### src/rtl/cp0_unit.sv
// -----------------------------------------------------------------------------
// cp0_unit -- Coprocessor-0 interrupt/exception receiver.
//
// Masks the six hardware interrupt lines with SR.IM, merges them with the
// synchronous exception code from the pipeline and raises a single IntReq
// in the same cycle. On an accepted request it records EPC, BD and ExcCode
// and sets EXL. It also serves mfc0 reads (combinational), mtc0 writes and
// eret (EXL clear). All state changes commit on the rising clk edge.
//
// Ports:
//   clk        system clock, rising edge
//   clr        asynchronous active-low reset
//   A1         mfc0 read register number
//   A2         mtc0 write register number
//   DIn        mtc0 write data
//   We         mtc0 write enable
//   PC         PC of the instruction in M stage
//   BDIn       M-stage instruction sits in a branch delay slot
//   ExcIn      synchronous exception code, 0 = none
//   HWInt      hardware interrupt lines [7:2], level-sensitive
//   EXLClr     eret in M stage
//   IntReq     take interrupt/exception now (combinational)
//   EPCOut     current EPC
//   HandlerPC  constant exception entry address
//   DOut       mfc0 read data (combinational)
// -----------------------------------------------------------------------------
module cp0_unit #(
   parameter logic [31:0] PRID         = 32'h2017_1213,
   parameter logic [31:0] HANDLER_ADDR = 32'h0000_4180
) (
   input  logic        clk,
   input  logic        clr,
   input  logic [4:0]  A1,
   input  logic [4:0]  A2,
   input  logic [31:0] DIn,
   input  logic        We,
   input  logic [31:0] PC,
   input  logic        BDIn,
   input  logic [4:0]  ExcIn,
   input  logic [5:0]  HWInt,
   input  logic        EXLClr,
   output logic        IntReq,
   output logic [31:0] EPCOut,
   output logic [31:0] HandlerPC,
   output logic [31:0] DOut
);

   // SR fields
   logic [5:0]  im_reg;
   logic        exl_reg;
   logic        ie_reg;
   // Cause fields
   logic        bd_reg;
   logic [5:0]  ip_reg;
   logic [4:0]  exc_code_reg;
   // EPC is word aligned; only the upper 30 bits are stored
   logic [29:0] epc_reg;

   logic [5:0]  masked;
   logic        int_pend;
   logic        exc_pend;
   logic [31:0] sr_word;
   logic [31:0] cause_word;

   // PC[1:0] never reaches EPC
   logic        unused_pc_bits;
   assign unused_pc_bits = ^PC[1:0];

   genvar gi;
   generate
      for (gi = 0; gi < 6; gi++) begin : g_mask
         assign masked[gi] = HWInt[gi] & im_reg[gi];
      end
   endgenerate

   assign int_pend = (|masked) & ie_reg & ~exl_reg;
   assign exc_pend = (ExcIn != 5'd0) & ~exl_reg;
   // Held low while reset is asserted so the pipeline never sees a request
   // during reset, whatever ExcIn is doing.
   assign IntReq   = (int_pend | exc_pend) & clr;

   assign sr_word    = {16'b0, im_reg, 8'b0, exl_reg, ie_reg};
   assign cause_word = {bd_reg, 15'b0, ip_reg, 3'b0, exc_code_reg, 2'b00};
   assign EPCOut     = {epc_reg, 2'b00};
   assign HandlerPC  = HANDLER_ADDR;

   // mfc0 reads current state; a same-cycle mtc0 is not forwarded.
   always_comb begin
      DOut = 32'h0;
      case (A1)
         5'd12:   DOut = sr_word;
         5'd13:   DOut = cause_word;
         5'd14:   DOut = EPCOut;
         5'd15:   DOut = PRID;
         default: DOut = 32'h0;
      endcase
   end

   always_ff @(posedge clk or negedge clr) begin
      if (!clr) begin
         im_reg       <= 6'd0;
         exl_reg      <= 1'b0;
         ie_reg       <= 1'b0;
         bd_reg       <= 1'b0;
         ip_reg       <= 6'd0;
         exc_code_reg <= 5'd0;
         epc_reg      <= 30'd0;
      end else begin
         // IP mirrors the raw lines with one cycle of latency, always.
         ip_reg <= HWInt;
         if (IntReq) begin
            // Entry: any concurrent mtc0 is dropped. EXLClr cannot be
            // meaningful here because IntReq implies EXL is already 0.
            exl_reg      <= 1'b1;
            bd_reg       <= BDIn;
            exc_code_reg <= int_pend ? 5'd0 : ExcIn;
            // Delay-slot instructions restart at the branch (PC-4);
            // subtraction wraps naturally at 30 bits.
            epc_reg      <= PC[31:2] - {29'd0, BDIn};
         end else begin
            if (We && (A2 == 5'd12)) begin
               im_reg  <= DIn[15:10];
               ie_reg  <= DIn[0];
               // eret overrides only the EXL bit of a same-cycle SR write
               exl_reg <= DIn[1] & ~EXLClr;
            end else if (EXLClr) begin
               exl_reg <= 1'b0;
            end
            if (We && (A2 == 5'd14)) begin
               epc_reg <= DIn[31:2];
            end
         end
      end
   end

endmodule

### config.mk
export PLATFORM = ihp-sg13g2
export DESIGN_NAME = cp0_unit
export DESIGN_NICKNAME = d
export VERILOG_FILES = /design/src/rtl/cp0_unit.sv
export SDC_FILE = /design/constraint.sdc
export NUM_CORES = 1
export LEC_CHECK = 0
export BUFFER_PORTS_ARGS = -buffer_cell sg13g2_buf_4
export CAP_MARGIN = 20
export CORE_UTILIZATION = 48
export DETAILED_ROUTE_END_ITERATION = 7
export HOLD_SLACK_MARGIN = 0.05
export PLACE_DENSITY = 0.82
export SETUP_SLACK_MARGIN = 0.5
export SLEW_MARGIN = 30
export SYNTH_ARGS = -nofsm -noshare
export SYNTH_HDL_FRONTEND = slang
export SYNTH_SLANG_ARGS = --single-unit
### constraint.sdc
create_clock -name clk -period 1.1 [get_ports clk]
set_input_delay 0.055 -clock clk [delete_from_list [all_inputs] [get_ports clk]]
set_output_delay 0.055 -clock clk [all_outputs]
set_load 0.05 [all_outputs]
==> load_flow_metrics.sql, run 1 <==
INSERT INTO impl_metrics (metric_group, metric, value, unit) VALUES
('timing', 'setup-violations-final', '46', ''),
('drt', 'wire_per_inst', '41.65', 'um'),
('finish', 'num_antenna_cells', '0', ''),
('yosys', 'synth_area_leaders', 'sg13g2_dfrbpq_1, sg13g2_mux2_1, sg13g2_nor2_1', ''),
('power', 'clock_power_share', '11.5', '%'),
('grt', 'grt_antenna_before_repair', '0', ''),
('place', 'port_buffers', '150', ''),
('yosys', 'synth_warnings', '1', ''),
('die', 'floorplan.io_pins', '187', ''),
('power', 'power.leakage', '229.3', 'nW'),
('finish', 'area_growth', '91.46', '%'),
('grt', 'grt_first_pass_wirelength', '32640', 'um'),
('worst_setup_path', 'worstSetupPathType', 'flip-flop to flip-flop', ''),
('timing', 'min_period_over_period', '145.4', '%'),
('clocking', 'cts.sink_count', '50', ''),
('power', 'p_sw_share', '32.04', '%'),
('yosys', 'synthesized_area', '6031', 'um^2'),
('die', 'total_number_of_placement_rows', '29', ''),
('finish', 'largest_register_ff_count', '30', ''),
('die', 'initial_utilization', '49.41', '%'),
('yosys', 'synth_top_cell_by_area', 'sg13g2_dfrbpq_1', ''),
('yosys', 'postSynth.topFlopCell', 'sg13g2_dfrbpq_1', ''),
('outcome', 'run_status', 'complete, but fails checks', ''),
('finish', 'final_layout_size_suffix_gt1_share', '51.64', '%'),
('power', 'seq_power_share', '44.6', '%'),
('timing', 'rsz0062_at_grt', 'true', ''),
('drt', 'drt_iter0_markers', '550', ''),
('timing', 'slew_viol_final', '0', ''),
('power', 'pwr_density_cell', '632.0', 'nW/um^2'),
('yosys', 'yosys.cell_count.top_type', 'sg13g2_nor2_1', ''),
('yosys', 'synth_commonest_cells', 'sg13g2_nor2_1, sg13g2_buf_1, sg13g2_dfrbpq_1, sg13g2_mux2_1, sg13g2_a21oi_1', ''),
('grt', 'globalRouteTotalUtil', '13.95', '%'),
('timing', 'hold_viol_final', '0', ''),
('hold_path', 'holdCritPathClass', 'primary input to flip-flop', ''),
('die', 'die_area', '21640', 'um^2'),
('place', 'placement.setup.worst_slack', '-39.18', 'ps'),
('timing', 'actual_slew_at_the_worst_max_slew_pin', '301.5', 'ps'),
('worst_setup_path', 'critical_path.slowest_cell', 'sg13g2_dfrbpq_2', ''),
('worst_setup_path', 'timing.critical_path.mode_cell', 'sg13g2_buf_1', ''),
('yosys', 'ys_ff_latch', '50', ''),
('outcome', 'failed_checks', 'negative setup slack', ''),
('worst_setup_path', 'cp-end-kind', 'flip-flop', ''),
('drt', 'totalWireLength', '27990', 'um'),
('timing', 'max_slew_margin', '87.98', '%'),
('worst_setup_path', 'timing.critical_path.fanout_max', '5', ''),
('die', 'tap-cell-count', '0', ''),
('yosys', 'syn-mean-instance-area', '15.31', 'um^2'),
('clocking', 'clk_pin_slew', '70', 'ps'),
('power', 'internal-power', '4.959', 'mW'),
('worst_setup_path', 'timing.critical_path.required', '1200', 'ps'),
('power', 'power.net_switching', '2.338', 'mW'),
('power', 'pwr-share-comb', '43.9', '%'),
('die', 'die_h', '147.1', 'um'),
('yosys', 'synth.yosys.seq_area_share', '40.62', '%'),
('worst_setup_path', 'timing.critical_path.from_type', 'flip-flop', ''),
('drt', 'count_of_tritonroute_iterations_in_the_first_routing_pass', '5', ''),
('grt', 'grt_pass1_vias', '4008', ''),
('worst_setup_path', 'critical-path-max-stage-delay', '210', 'ps'),
('worst_setup_path', 'worst_ep_arrival_time', '1700', 'ps'),
('clocking', 'cts_buffer_depth', '2', ''),
('timing', 'fanout_violations', '0', ''),
('grt', 'grt_max_degree', '9', ''),
('timing', 'worst_slack', '-499.4', 'ps'),
('place', 'postPlaceCellArea', '8658', 'um^2'),
('yosys', 'synth.distinct_cells', '31', ''),
('die', 'die_wd', '147.1', 'um'),
('timing', 'period_needed', '1599', 'ps'),
('clocking', 'clock_tree.root_cell', 'sg13g2_buf_4', ''),
('grt', 'grt_overflow_total', '0', ''),
('worst_setup_path', 'crit_path_cell_trace', 'a22oi_1, nand3_1, buf_1, buf_1, buf_1, buf_1, buf_1, buf_1, buf_2, nand2_2, nand3_1, o21ai_1', ''),
('power', 'irDropWorstVdd', '0.006807', 'V');
-- worst register-to-register path, delay by kind of cell (launching register included) --
kind,cells,stage delay (ps)
AND/OR/NAND/NOR,3,420
buffers and inverters,7,630
flip-flops,1,210
AO/OA/AOI/OAI,2,220
-- cells in the final DEF, fill, tap and decap left out, types with 2 or more instances in the layout --
master                count
sg13g2_a21oi_1           22
sg13g2_a21oi_2           12
sg13g2_a22oi_1           13
sg13g2_and2_2            12
sg13g2_buf_1             47
sg13g2_buf_16            22
sg13g2_buf_2             17
sg13g2_buf_4            103
sg13g2_buf_8             76
sg13g2_dfrbpq_1          13
sg13g2_dfrbpq_2          37
sg13g2_dlygate4sd3_1     33
sg13g2_inv_1             17
sg13g2_mux2_1            45
sg13g2_nand2_1            7
sg13g2_nand2_2            2
sg13g2_nand3_1           12
sg13g2_nand4_1            3
sg13g2_nor2_1            14
sg13g2_nor2_2            48
sg13g2_nor2b_1            3
sg13g2_nor2b_2            3
sg13g2_nor3_1             7
sg13g2_nor3_2             3
sg13g2_nor4_1             7
sg13g2_nor4_2             8
sg13g2_o21ai_1            9
sg13g2_or2_1              7
sg13g2_tiehi              3
sg13g2_tielo             31
sg13g2_xnor2_1           22
sg13g2_xor2_1             4
-- metrics by stage --
| stage | utilization, % | cells | power (mW) | hold WS, ps | setup TNS, ps |
|---|---|---|---|---|---|
| 6_report | 94.59 | 672 | 7.297 | 31.50 | -12050 |
| 3_3_place_gp | 70.93 | 577 | 4.952 | 150.2 | -6.360 |
| 3_5_place_dp | 70.93 | 577 | 4.991 | 150.7 | -221.7 |
| 4_1_cts | 89.55 | 653 | 6.696 | 53.19 | -1400 |
| 2_1_floorplan | - | 426 | 4.243 | 87.23 | 0 |
| 5_1_grt | 94.59 | 672 | 7.474 | 29.60 | -15130 |
-- final timing paths --
kind | from | to | slack, ps | cells past startpoint
max | im_reg[4] | exc_code_reg[4] | -500 | 12
min | PC[29] | epc_reg[27] | 30 | 3
max reg2reg | im_reg[4] | exc_code_reg[4] | -500 | 12
min reg2reg | im_reg[0] | im_reg[0] | 380 | 1
max in group asynchronous | clr | epc_reg[13] | 550 | 3
min in group asynchronous | clr | epc_reg[2] | 150 | 2
-- cell families (layout without fill, tap and decap cells) --
group | Yosys count | in the layout | share of synthesized area, %
AND/OR/NAND/NOR | 142 | 142 | 21.36
buffers and inverters | 70 | 316 | 8.515
flip-flops | 50 | 50 | 40.62
other | 2 | 34 | 0.2407
XOR/XNOR | 26 | 26 | 6.258
AO/OA/AOI/OAI | 59 | 59 | 9.469
multiplexers | 45 | 45 | 13.54
-- power groups by stage --
| stage | Combinational [mW] | Clock, mW | Sequential [mW] |
|---|---|---|---|
| finish | 3.20 | 0.837 | 3.26 |
| global route | 3.30 | 0.900 | 3.27 |
| detailed placement | 1.86 | 0 | 3.13 |
| floorplan | 0.737 | 0 | 3.51 |
| global placement | 1.83 | 0 | 3.12 |
| CTS | 2.75 | 0.765 | 3.18 |
-- layout make-up --
type	count	area, um^2
repair buffers	289	5189
multi-input cells	272	3364
flip-flops and latches	50	2517
fillers	209	660.4
tie cells	34	246.8
clock buffers	9	130.6
inverters	12	67.13
clock inverters	6	32.66
-- layer usage --
layer | vias up | global-route usage, % | share of wire (%) | wire length (um)
Metal4 | 12 | 1.474 | 11 | 3186
Metal3 | 393 | 19.16 | 39 | 10950
Metal2 | 2236 | 37.60 | 49 | 13740
Metal1 | 1864 | - | - | -
Metal5 | - | 0 | 0.42 | 117
-- repair_timing --
item | CTS | global route
pin swaps | 57 | 23
setup endpoints to repair | 115 | 115
gates resized for setup | 177 | 56
hold endpoints to repair | 32 | 1
hold buffers | 32 | 1
cloned | 0 | 0
setup buffers | 29 | 18
(Power assumes the default switching activity.)
==> inputs of run 2 (changes only) <==
--- a/config.mk
+++ b/config.mk
@@ -5,12 +5,13 @@
 export SDC_FILE = /design/constraint.sdc
 export NUM_CORES = 1
 export LEC_CHECK = 0
+export ABC_AREA = 1
 export BUFFER_PORTS_ARGS = -buffer_cell sg13g2_buf_4
 export CAP_MARGIN = 20
 export CORE_UTILIZATION = 48
 export DETAILED_ROUTE_END_ITERATION = 7
 export HOLD_SLACK_MARGIN = 0.05
-export PLACE_DENSITY = 0.82
+export PLACE_DENSITY = 0.83
 export SETUP_SLACK_MARGIN = 0.5
 export SLEW_MARGIN = 30
 export SYNTH_ARGS = -nofsm -noshare
==> run 2 against run 1 <==
Net effect:
- the run now fails in global routing
- synthesized area is 4.9% lower
- synthesized cell count rose by 12%
==> load_flow_metrics.sql, run 2 <==
INSERT INTO impl_metrics (metric_group, metric, value, unit) VALUES
('outcome', 'run_status', 'stopped before the end', ''),
('outcome', 'last-stage-reached', 'global routing', ''),
('outcome', 'first-error', '[ERROR DPL-0038] Utilization greater than 100%, impossible to legalize', ''),
('yosys', 'synth_cells', '442', ''),
('place', 'global_placement_routability_congestion', '0.5868', ''),
('yosys', 'yosys.cell_count.top_type', 'sg13g2_nand2_1', ''),
('grt', 'grt_max_degree', '9', ''),
('clocking', 'htree_levels', '3', ''),
('timing', 'worstEndpointType', 'register input', ''),
('clocking', 'cts.sink_count', '50', ''),
('place', 'place_hpwl', '14870', 'um'),
('die', 'die_h', '144.3', 'um'),
('clocking', 'cts_buffer_depth', '2', ''),
('die', 'initial_utilization', '49.75', '%'),
('die', 'floorplan.io_pins', '187', ''),
('clocking', 'clock_tree.root_cell', 'sg13g2_buf_4', ''),
('clocking', 'cts_inserted_buffers', '9', ''),
('yosys', 'synth.yosys.seq_area_share', '42.70', '%'),
('yosys', 'synth.distinct_cells', '26', ''),
('yosys', 'synth_warnings', '1', ''),
('yosys', 'postSynth.topFlopCell', 'sg13g2_dfrbpq_1', ''),
('yosys', 'syn-mean-instance-area', '12.98', 'um^2'),
('die', 'die_wd', '144.3', 'um'),
('place', 'port_buffers', '150', ''),
('yosys', 'synthesized_area', '5737', 'um^2'),
('die', 'total_number_of_placement_rows', '28', ''),
('yosys', 'ys_ff_latch', '50', ''),
('yosys', 'fraction_of_synthesized_cell_area_taken_by_the_top_area_cell_type', '42.70', '%'),
('yosys', 'synth_commonest_cells', 'sg13g2_nand2_1, sg13g2_o21ai_1, sg13g2_inv_1, sg13g2_dfrbpq_1, sg13g2_buf_1', ''),
('timing', 'grt-worst-endpoint', 'epc_reg[1]$_DFFE_PN0P_/D', ''),
('yosys', 'synth_area_leaders', 'sg13g2_dfrbpq_1, sg13g2_o21ai_1, sg13g2_nand2_1', ''),
('place', 'placement.setup.worst_slack', '-597.8', 'ps'),
('yosys', 'synth_top_cell_by_area', 'sg13g2_dfrbpq_1', '');
run 2: logic make-up after synthesis:
group,after synthesis,share of synthesized area [%]
other cells,2,0.2530
buf+inv,107,12.11
compound gates,114,19.16
simple gates,159,23.25
flops,50,42.70
xor+xnor,10,2.530
run 2: per-stage QoR:
stage                     instance area (um^2)  std cells
after floorplan                           6329        474
after global placement                    8760        665
after detailed placement                  8760        665
after CTS                                10690        759
run 2: what timing repair did:
item,CTS
hold buffers,37
hold endpoints to repair,38
endpoints found under the setup margin,123
setup buffers,41
gates resized for setup,118
pin swaps,26
==> inputs of run 3 (changes only) <==
--- a/config.mk
+++ b/config.mk
@@ -8,11 +8,9 @@
 export ABC_AREA = 1
 export BUFFER_PORTS_ARGS = -buffer_cell sg13g2_buf_4
 export CAP_MARGIN = 20
-export CORE_UTILIZATION = 48
+export CORE_UTILIZATION = 40
 export DETAILED_ROUTE_END_ITERATION = 7
-export HOLD_SLACK_MARGIN = 0.05
-export PLACE_DENSITY = 0.83
-export SETUP_SLACK_MARGIN = 0.5
+export PLACE_DENSITY_LB_ADDON = 0.15
 export SLEW_MARGIN = 30
 export SYNTH_ARGS = -nofsm -noshare
 export SYNTH_HDL_FRONTEND = slang
==> run 3 against run 2 <==
Net effect:
- synthesized cell count stayed put
- synthesized area unchanged
- the flow now finishes, with violations (negative setup slack)
==> load_flow_metrics.sql, run 3 <==
INSERT INTO impl_metrics (metric_group, metric, value, unit) VALUES
('yosys', 'synth.distinct_cells', '26', ''),
('die', 'placeableCoreArea', '13950', 'um^2'),
('yosys', 'fraction_of_synthesized_cell_area_taken_by_the_top_area_cell_type', '42.70', '%'),
('drt', 'wire_per_inst', '24.94', 'um'),
('timing', 'fanout_violations', '0', ''),
('finish', 'finish.utilization', '70.88', '%'),
('drt', 'antenna_violating_nets_post_route', '0', ''),
('clocking', 'cts_inserted_buffers', '9', ''),
('worst_setup_path', 'worst_ep_arrival_time', '1580', 'ps'),
('drt', 'totalWireLength', '17960', 'um'),
('timing', 'worst_slack', '-362.6', 'ps'),
('drt', 'drt_iter0_markers', '189', ''),
('finish', 'stdcell_area', '9887', 'um^2'),
('die', 'initial_utilization', '41.13', '%'),
('worst_setup_path', 'critical_path.slowest_cell', 'sg13g2_nand4_1', ''),
('outcome', 'failed_checks', 'negative setup slack', ''),
('power', 'pwr_density_cell', '611.2', 'nW/um^2'),
('die', 'tap-cell-count', '0', ''),
('place', 'port_buffers', '150', ''),
('timing', 'slew_viol_final', '0', ''),
('yosys', 'synth_warnings', '1', ''),
('worst_setup_path', 'timing.critical_path.fanout_max', '3', ''),
('grt', 'globalRouteTotalUtil', '9.936', '%'),
('die', 'die_wd', '154.8', 'um'),
('grt', 'grt_overflow_total', '0', ''),
('yosys', 'syn-mean-instance-area', '12.98', 'um^2'),
('drt', 'post_drt_via_cell_ratio', '5.118', ''),
('grt', 'grt_first_pass_wirelength', '26880', 'um'),
('yosys', 'yosys.cell_count.top_type', 'sg13g2_nand2_1', ''),
('drt', 'count_of_tritonroute_iterations_in_the_first_routing_pass', '4', ''),
('timing', 'min_period_over_period', '133.0', '%'),
('grt', 'grt_pass1_vias', '3914', ''),
('yosys', 'synth.yosys.seq_area_share', '42.70', '%'),
('grt', 'grt_antenna_before_repair', '0', ''),
('die', 'die_h', '154.8', 'um'),
('yosys', 'postSynth.topFlopCell', 'sg13g2_dfrbpq_1', ''),
('yosys', 'synth_cells', '442', ''),
('power', 'irDropWorstVdd', '0.01490', 'V'),
('hold_path', 'holdCritPathClass', 'primary input to flip-flop', ''),
('yosys', 'synth_top_cell_by_area', 'sg13g2_dfrbpq_1', ''),
('finish', 'final_layout_size_suffix_gt1_share', '33.47', '%'),
('timing', 'actual_slew_at_the_worst_max_slew_pin', '414.4', 'ps'),
('clocking', 'htree_levels', '3', ''),
('clocking', 'clk_pin_slew', '50', 'ps'),
('drt', 'drt_drc_violations_left', '0', ''),
('timing', 'hold_viol_final', '0', ''),
('worst_setup_path', 'critical-path-max-stage-delay', '170', 'ps'),
('worst_setup_path', 'crit_path_cell_trace', 'buf_16, inv_8, nand2_2, nor3_2, nand4_1, buf_2, nor3_2, nand4_1, nor3_2, nand4_1, buf_4, buf_4, nor2_2, nand3b_1, nor2_2, o21ai_1, nand2b_1, nand2_1', ''),
('run', 'max-cap-violations', '0', ''),
('clocking', 'clock_tree_from_tritoncts', 'done', ''),
('worst_setup_path', 'cp-end-kind', 'flip-flop', ''),
('place', 'postPlaceCellArea', '8609', 'um^2'),
('yosys', 'ys_ff_latch', '50', ''),
('power', 'power.leakage', '344.2', 'nW'),
('die', 'total_number_of_placement_rows', '31', ''),
('die', 'die_area', '23950', 'um^2'),
('timing', 'max_slew_margin', '83.47', '%'),
('finish', 'largest_register_ff_count', '30', ''),
('clocking', 'cts.sink_count', '50', ''),
('clocking', 'cts_buffer_depth', '2', ''),
('worst_setup_path', 'timing.critical_path.from_type', 'primary input', ''),
('finish', 'layout_common_cells', 'sg13g2_buf_4, sg13g2_buf_1, sg13g2_o21ai_1', ''),
('place', 'global_placement_routability_congestion', '0.5813', ''),
('yosys', 'synthesized_area', '5737', 'um^2'),
('timing', 'setup-violations-final', '45', ''),
('timing', 'rsz0062_at_grt', 'true', ''),
('finish', 'area_growth', '72.33', '%'),
('clocking', 'clkLatencyLatePin', '240', 'ps'),
('place', 'place_hpwl', '14760', 'um'),
('finish', 'layout.nets', '806', ''),
('finish', 'commonest_non_fill_non_tap_cell_in_the_layout', 'sg13g2_buf_4', ''),
('worst_setup_path', 'timing.critical_path.required', '1220', 'ps'),
('finish', 'num_antenna_cells', '0', ''),
('timing', 'clock-skew-final', '7.844', 'ps'),
('die', 'floorplan.io_pins', '187', ''),
('outcome', 'run_status', 'complete, but fails checks', ''),
('grt', 'grt_max_degree', '9', ''),
('clocking', 'clock_tree.root_cell', 'sg13g2_buf_4', ''),
('worst_setup_path', 'worstSetupPathType', 'primary input to flip-flop', ''),
('finish', 'layout.filler_cells', '678', ''),
('timing', 'period_needed', '1463', 'ps'),
('yosys', 'synth_area_leaders', 'sg13g2_dfrbpq_1, sg13g2_o21ai_1, sg13g2_nand2_1', ''),
('yosys', 'synth_commonest_cells', 'sg13g2_nand2_1, sg13g2_o21ai_1, sg13g2_inv_1, sg13g2_dfrbpq_1, sg13g2_buf_1', ''),
('timing', 'fmax', '0.6837', 'GHz'),
('drt', 'via_count', '3685', '');
run 3: power by group:
group          internal, mW  switching, mW
logic                 0.994           1.22
registers              2.91          0.171
clock network         0.319          0.428
total                  4.22           1.82
run 3: final cells by class:
type                       instances  area [um^2]  share of cell area [%]
inverter                          57        339.3                   3.432
sequential                        50         2451                   24.79
clock buffer                       9        130.6                   1.321
timing repair buffer             281         3975                   40.21
clock inverter                     6        32.66                  0.3303
multi-input combinational        283         2711                   27.42
tie                               34        246.8                   2.496
run 3: cells by family (layout without fill, tap and decap cells):
group                  Yosys count  count (layout)  share of synthesized area, %
AO/OA/AOI/OAI                  114             114                         19.16
flip-flops                      50              50                         42.70
XOR/XNOR                        10              10                         2.530
AND/OR/NAND/NOR                159             159                         23.25
buffers and inverters          107             353                         12.11
other                            2              34                        0.2530
run 3: final timing paths:
check | end | cells after the start | startpoint | slack (ps)
worst max-delay path | epc_reg[27] | 18 | PC[2] | -360
worst min-delay path | epc_reg[19] | 3 | DIn[21] | 20
worst max register to register | epc_reg[16] | 13 | im_reg[1] | -270
worst min register to register | exc_code_reg[2] | 2 | exc_code_reg[2] | 300
max in group asynchronous | epc_reg[3] | 4 | clr | 390
min in group asynchronous | epc_reg[7] | 2 | clr | 250
run 3: through the flow:
stage	setup TNS (ps)	std cells	worst slack (ps)	power (mW)	hold slack (ps)
2_1_floorplan	-10280	474	-787.8	4.151	87.23
3_3_place_gp	-12080	668	-531.4	4.945	151.0
3_5_place_dp	-13390	668	-608.0	4.977	153.0
4_1_cts	-10030	718	-320.1	5.862	6.836
5_1_grt	-14230	720	-468.8	6.291	3.681
6_report	-10390	720	-362.6	6.043	18.29
run 3: repair_timing:
action | CTS | global route
setup buffers | 29 | 8
resized for setup | 47 | 44
gates cloned | 0 | 0
endpoints found under the setup margin | 45 | 46
pin swaps | 11 | 12
hold endpoints to repair | 10 | 2
hold buffers | 10 | 2
run 3: worst max-delay path: cells and delay by family:
kind	cells	cell delay [ps]
compound gates	1	70
buf+inv	5	390
simple gates	12	1080
run 3: routing by layer:
metal | vias to the layer above | global-route usage (%) | routed length (um) | part of all wire, %
Metal1 | 1977 | - | - | -
Metal5 | - | 0 | 0 | 0
Metal2 | 1640 | 24.88 | 9590 | 53
Metal4 | 0 | 0.3249 | 452 | 2.5
Metal3 | 68 | 15.64 | 7912 | 44
==> inputs of run 4 (changes only) <==
--- a/config.mk
+++ b/config.mk
@@ -11,6 +11,7 @@
 export CORE_UTILIZATION = 40
 export DETAILED_ROUTE_END_ITERATION = 7
 export PLACE_DENSITY_LB_ADDON = 0.15
+export SKIP_LAST_GASP = 1
 export SLEW_MARGIN = 30
 export SYNTH_ARGS = -nofsm -noshare
 export SYNTH_HDL_FRONTEND = slang
==> run 4 against run 3 <==
Net effect:
- the run still ends with negative setup slack unresolved
- total power shrank 0.54%
- worst setup slack worse by 8.9 ps
- critical path depth down 1
- sequential share of layout area is essentially flat
- highest routed layer unchanged
==> load_flow_metrics.sql, run 4 (synthesized netlist as in run 3, its figures left out) <==
INSERT INTO impl_metrics (metric_group, metric, value, unit) VALUES
('worst_setup_path', 'worstSetupPathType', 'primary input to flip-flop', ''),
('timing', 'rsz0062_at_grt', 'true', ''),
('grt', 'grt_first_pass_wirelength', '26910', 'um'),
('die', 'tap-cell-count', '0', ''),
('finish', 'layout_common_cells', 'sg13g2_buf_4, sg13g2_buf_1, sg13g2_o21ai_1', ''),
('drt', 'wl_metal3', '7876', 'um'),
('grt', 'grt_pass1_vias', '3889', ''),
('die', 'total_number_of_placement_rows', '31', ''),
('die', 'die_h', '154.8', 'um'),
('clocking', 'cts_buffer_depth', '2', ''),
('worst_setup_path', 'cp-end-kind', 'flip-flop', ''),
('grt', 'grt_antenna_before_repair', '0', ''),
('power', 'irDropWorstVdd', '0.01373', 'V'),
('drt', 'via_count', '3686', ''),
('finish', 'area_growth', '72.11', '%'),
('drt', 'drt_iter0_markers', '201', ''),
('timing', 'setup-violations-final', '45', ''),
('hold_path', 'hold_path_startpoint', 'DIn[21]', ''),
('clocking', 'clock_tree.root_cell', 'sg13g2_buf_4', ''),
('worst_setup_path', 'reg2reg_slack', '-260', 'ps'),
('clocking', 'clkLatencyLatePin', '230', 'ps'),
('grt', 'globalRouteTotalUtil', '9.978', '%'),
('hold_path', 'holdCritPathClass', 'primary input to flip-flop', ''),
('place', 'port_buffers', '150', ''),
('finish', 'largest_register_ff_count', '30', ''),
('finish', 'final_layout_size_suffix_gt1_share', '33.84', '%'),
('timing', 'slew_viol_final', '0', ''),
('place', 'global_placement_routability_congestion', '0.5813', ''),
('timing', 'worst_slack', '-371.5', 'ps'),
('drt', 'count_of_tritonroute_iterations_in_the_first_routing_pass', '4', ''),
('power', 'power.leakage', '343.2', 'nW'),
('worst_setup_path', 'regToRegStartpoint', 'im_reg[1]', ''),
('clocking', 'htree_levels', '3', ''),
('drt', 'drt_drc_violations_left', '0', ''),
('finish', 'num_antenna_cells', '0', ''),
('place', 'place_hpwl', '14760', 'um'),
('clocking', 'clk_pin_slew', '60', 'ps'),
('worst_setup_path', 'worst_ep_arrival_time', '1590', 'ps'),
('worst_setup_path', 'ff2ff_path_depth', '12', ''),
('worst_setup_path', 'reg2reg_to', 'im_reg[3]', ''),
('clocking', 'cts_inserted_buffers', '9', ''),
('timing', 'period_needed', '1471', 'ps'),
('finish', 'finish.utilization', '70.79', '%'),
('drt', 'antenna_violating_nets_post_route', '0', ''),
('grt', 'grt_overflow_total', '0', ''),
('grt', 'grt_max_degree', '9', ''),
('die', 'die_wd', '154.8', 'um'),
('timing', 'fmax', '0.6796', 'GHz'),
('drt', 'wl_metal2', '9608', 'um'),
('power', 'pwr_density_cell', '608.7', 'nW/um^2'),
('timing', 'fanout_violations', '0', ''),
('worst_setup_path', 'timing.critical_path.from_type', 'primary input', ''),
('die', 'initial_utilization', '41.13', '%'),
('worst_setup_path', 'timing.critical_path.required', '1210', 'ps'),
('die', 'die_area', '23950', 'um^2'),
('drt', 'post_drt_via_cell_ratio', '5.091', ''),
('hold_path', 'holdPathEnd', 'epc_reg[19]', ''),
('drt', 'dr.max_layer_used', 'Metal4', ''),
('timing', 'max_slew_margin', '81.96', '%'),
('outcome', 'run_status', 'complete, but fails checks', ''),
('drt', 'wl_metal4', '551', 'um'),
('clocking', 'cts.sink_count', '50', ''),
('worst_setup_path', 'timing.critical_path.fanout_max', '5', ''),
('die', 'placeableCoreArea', '13950', 'um^2'),
('timing', 'clock-skew-final', '9.275', 'ps'),
('run', 'max-cap-violations', '0', ''),
('drt', 'wire_per_inst', '24.91', 'um'),
('finish', 'layout.filler_cells', '691', ''),
('outcome', 'failed_checks', 'negative setup slack', ''),
('die', 'floorplan.io_pins', '187', ''),
('drt', 'totalWireLength', '18040', 'um'),
('place', 'placement.setup.worst_slack', '-608.0', 'ps'),
('hold_path', 'worst_hold_path.num_cells', '3', ''),
('clocking', 'clock_tree_from_tritoncts', 'done', ''),
('timing', 'hold_viol_final', '0', ''),
('finish', 'commonest_non_fill_non_tap_cell_in_the_layout', 'sg13g2_buf_4', ''),
('timing', 'actual_slew_at_the_worst_max_slew_pin', '452.3', 'ps'),
('timing', 'min_period_over_period', '133.8', '%'),
('finish', 'layout.nets', '810', '');
==> run 4: cell count changes in the layout (fill, tap and decap cells not counted) <==
| cell | previous run | this run |
|---|---|---|
| sg13g2_buf_8 | 11 | 15 |
| sg13g2_buf_16 | 13 | 10 |
| sg13g2_nand2_2 | 10 | 11 |
| sg13g2_nand2_1 | 61 | 60 |
| sg13g2_buf_1 | 78 | 79 |
| sg13g2_buf_2 | 11 | 13 |
==> run 4: final cells by class <==
type | count | area (um^2) | area share, %
Sequential cell | 50 | 2451 | 24.83
Inverter | 57 | 339.3 | 3.436
Clock buffer | 9 | 130.6 | 1.323
Timing Repair Buffer | 285 | 3959 | 40.10
Multi-Input combinational cell | 283 | 2714 | 27.49
Clock inverter | 6 | 32.66 | 0.3308
Tie cell | 34 | 246.8 | 2.499
==> run 4: stage by stage <==
stage	instances	area (um^2)	total power, mW	TNS, ps	hold WS (ps)
global route	724	9874	6.259	-14650	3.021
detailed placement	668	8609	4.977	-13390	153.0
finish	724	9874	6.010	-10960	19.83
CTS	717	9339	5.836	-10330	1.656
global placement	668	8609	4.945	-12080	151.0
floorplan	474	6018	4.151	-10280	87.23
==> run 4: report_power, final <==
| part | internal [mW] | switching [mW] | total (mW) |
|---|---|---|---|
| Sequential | 2.91 | 0.168 | 3.08 |
| Combinational | 0.971 | 1.21 | 2.18 |
| Clock | 0.319 | 0.431 | 0.750 |
| Total | 4.20 | 1.81 | 6.01 |
==> run 4: what timing repair did <==
action,in CTS,in global routing
resized for setup,37,52
pin swaps,8,20
setup buffers,29,14
setup endpoints to repair,45,46
cloned,0,0
hold buffers,9,3
endpoints found under the hold margin,9,3
==> run 4: routing by layer <==
metal / global-route usage, % / vias to the layer above
Metal5: 0 / -
Metal4: 0.2675 / 0
Metal3: 15.65 / 92
Metal2: 25.11 / 1610
Metal1: - / 1984
==> run 4: worst max-delay path by stage <==
stage	start	end	slack [ps]
floorplan	PC[2]	epc_reg[29]	-790
global placement	PC[2]	epc_reg[28]	-530
detailed placement	PC[2]	epc_reg[28]	-610
CTS	PC[2]	epc_reg[25]	-320
global route	PC[2]	epc_reg[25]	-470
finish	PC[2]	epc_reg[28]	-370
==> run 4: worst max-delay path, cell delays in order <==
cell	delay, ps
sg13g2_buf_16	60
sg13g2_inv_8	20
sg13g2_nand2_2	40
sg13g2_nor3_2	80
sg13g2_nand4_1	100
sg13g2_buf_2	110
sg13g2_nor3_2	80
sg13g2_nand4_1	170
sg13g2_nor3_2	120
sg13g2_nand4_1	130
sg13g2_buf_4	120
sg13g2_nor3_2	120
sg13g2_nand3_1	120
sg13g2_buf_1	120
sg13g2_nand2_2	40
sg13g2_a21oi_2	30
sg13g2_a21oi_2	60
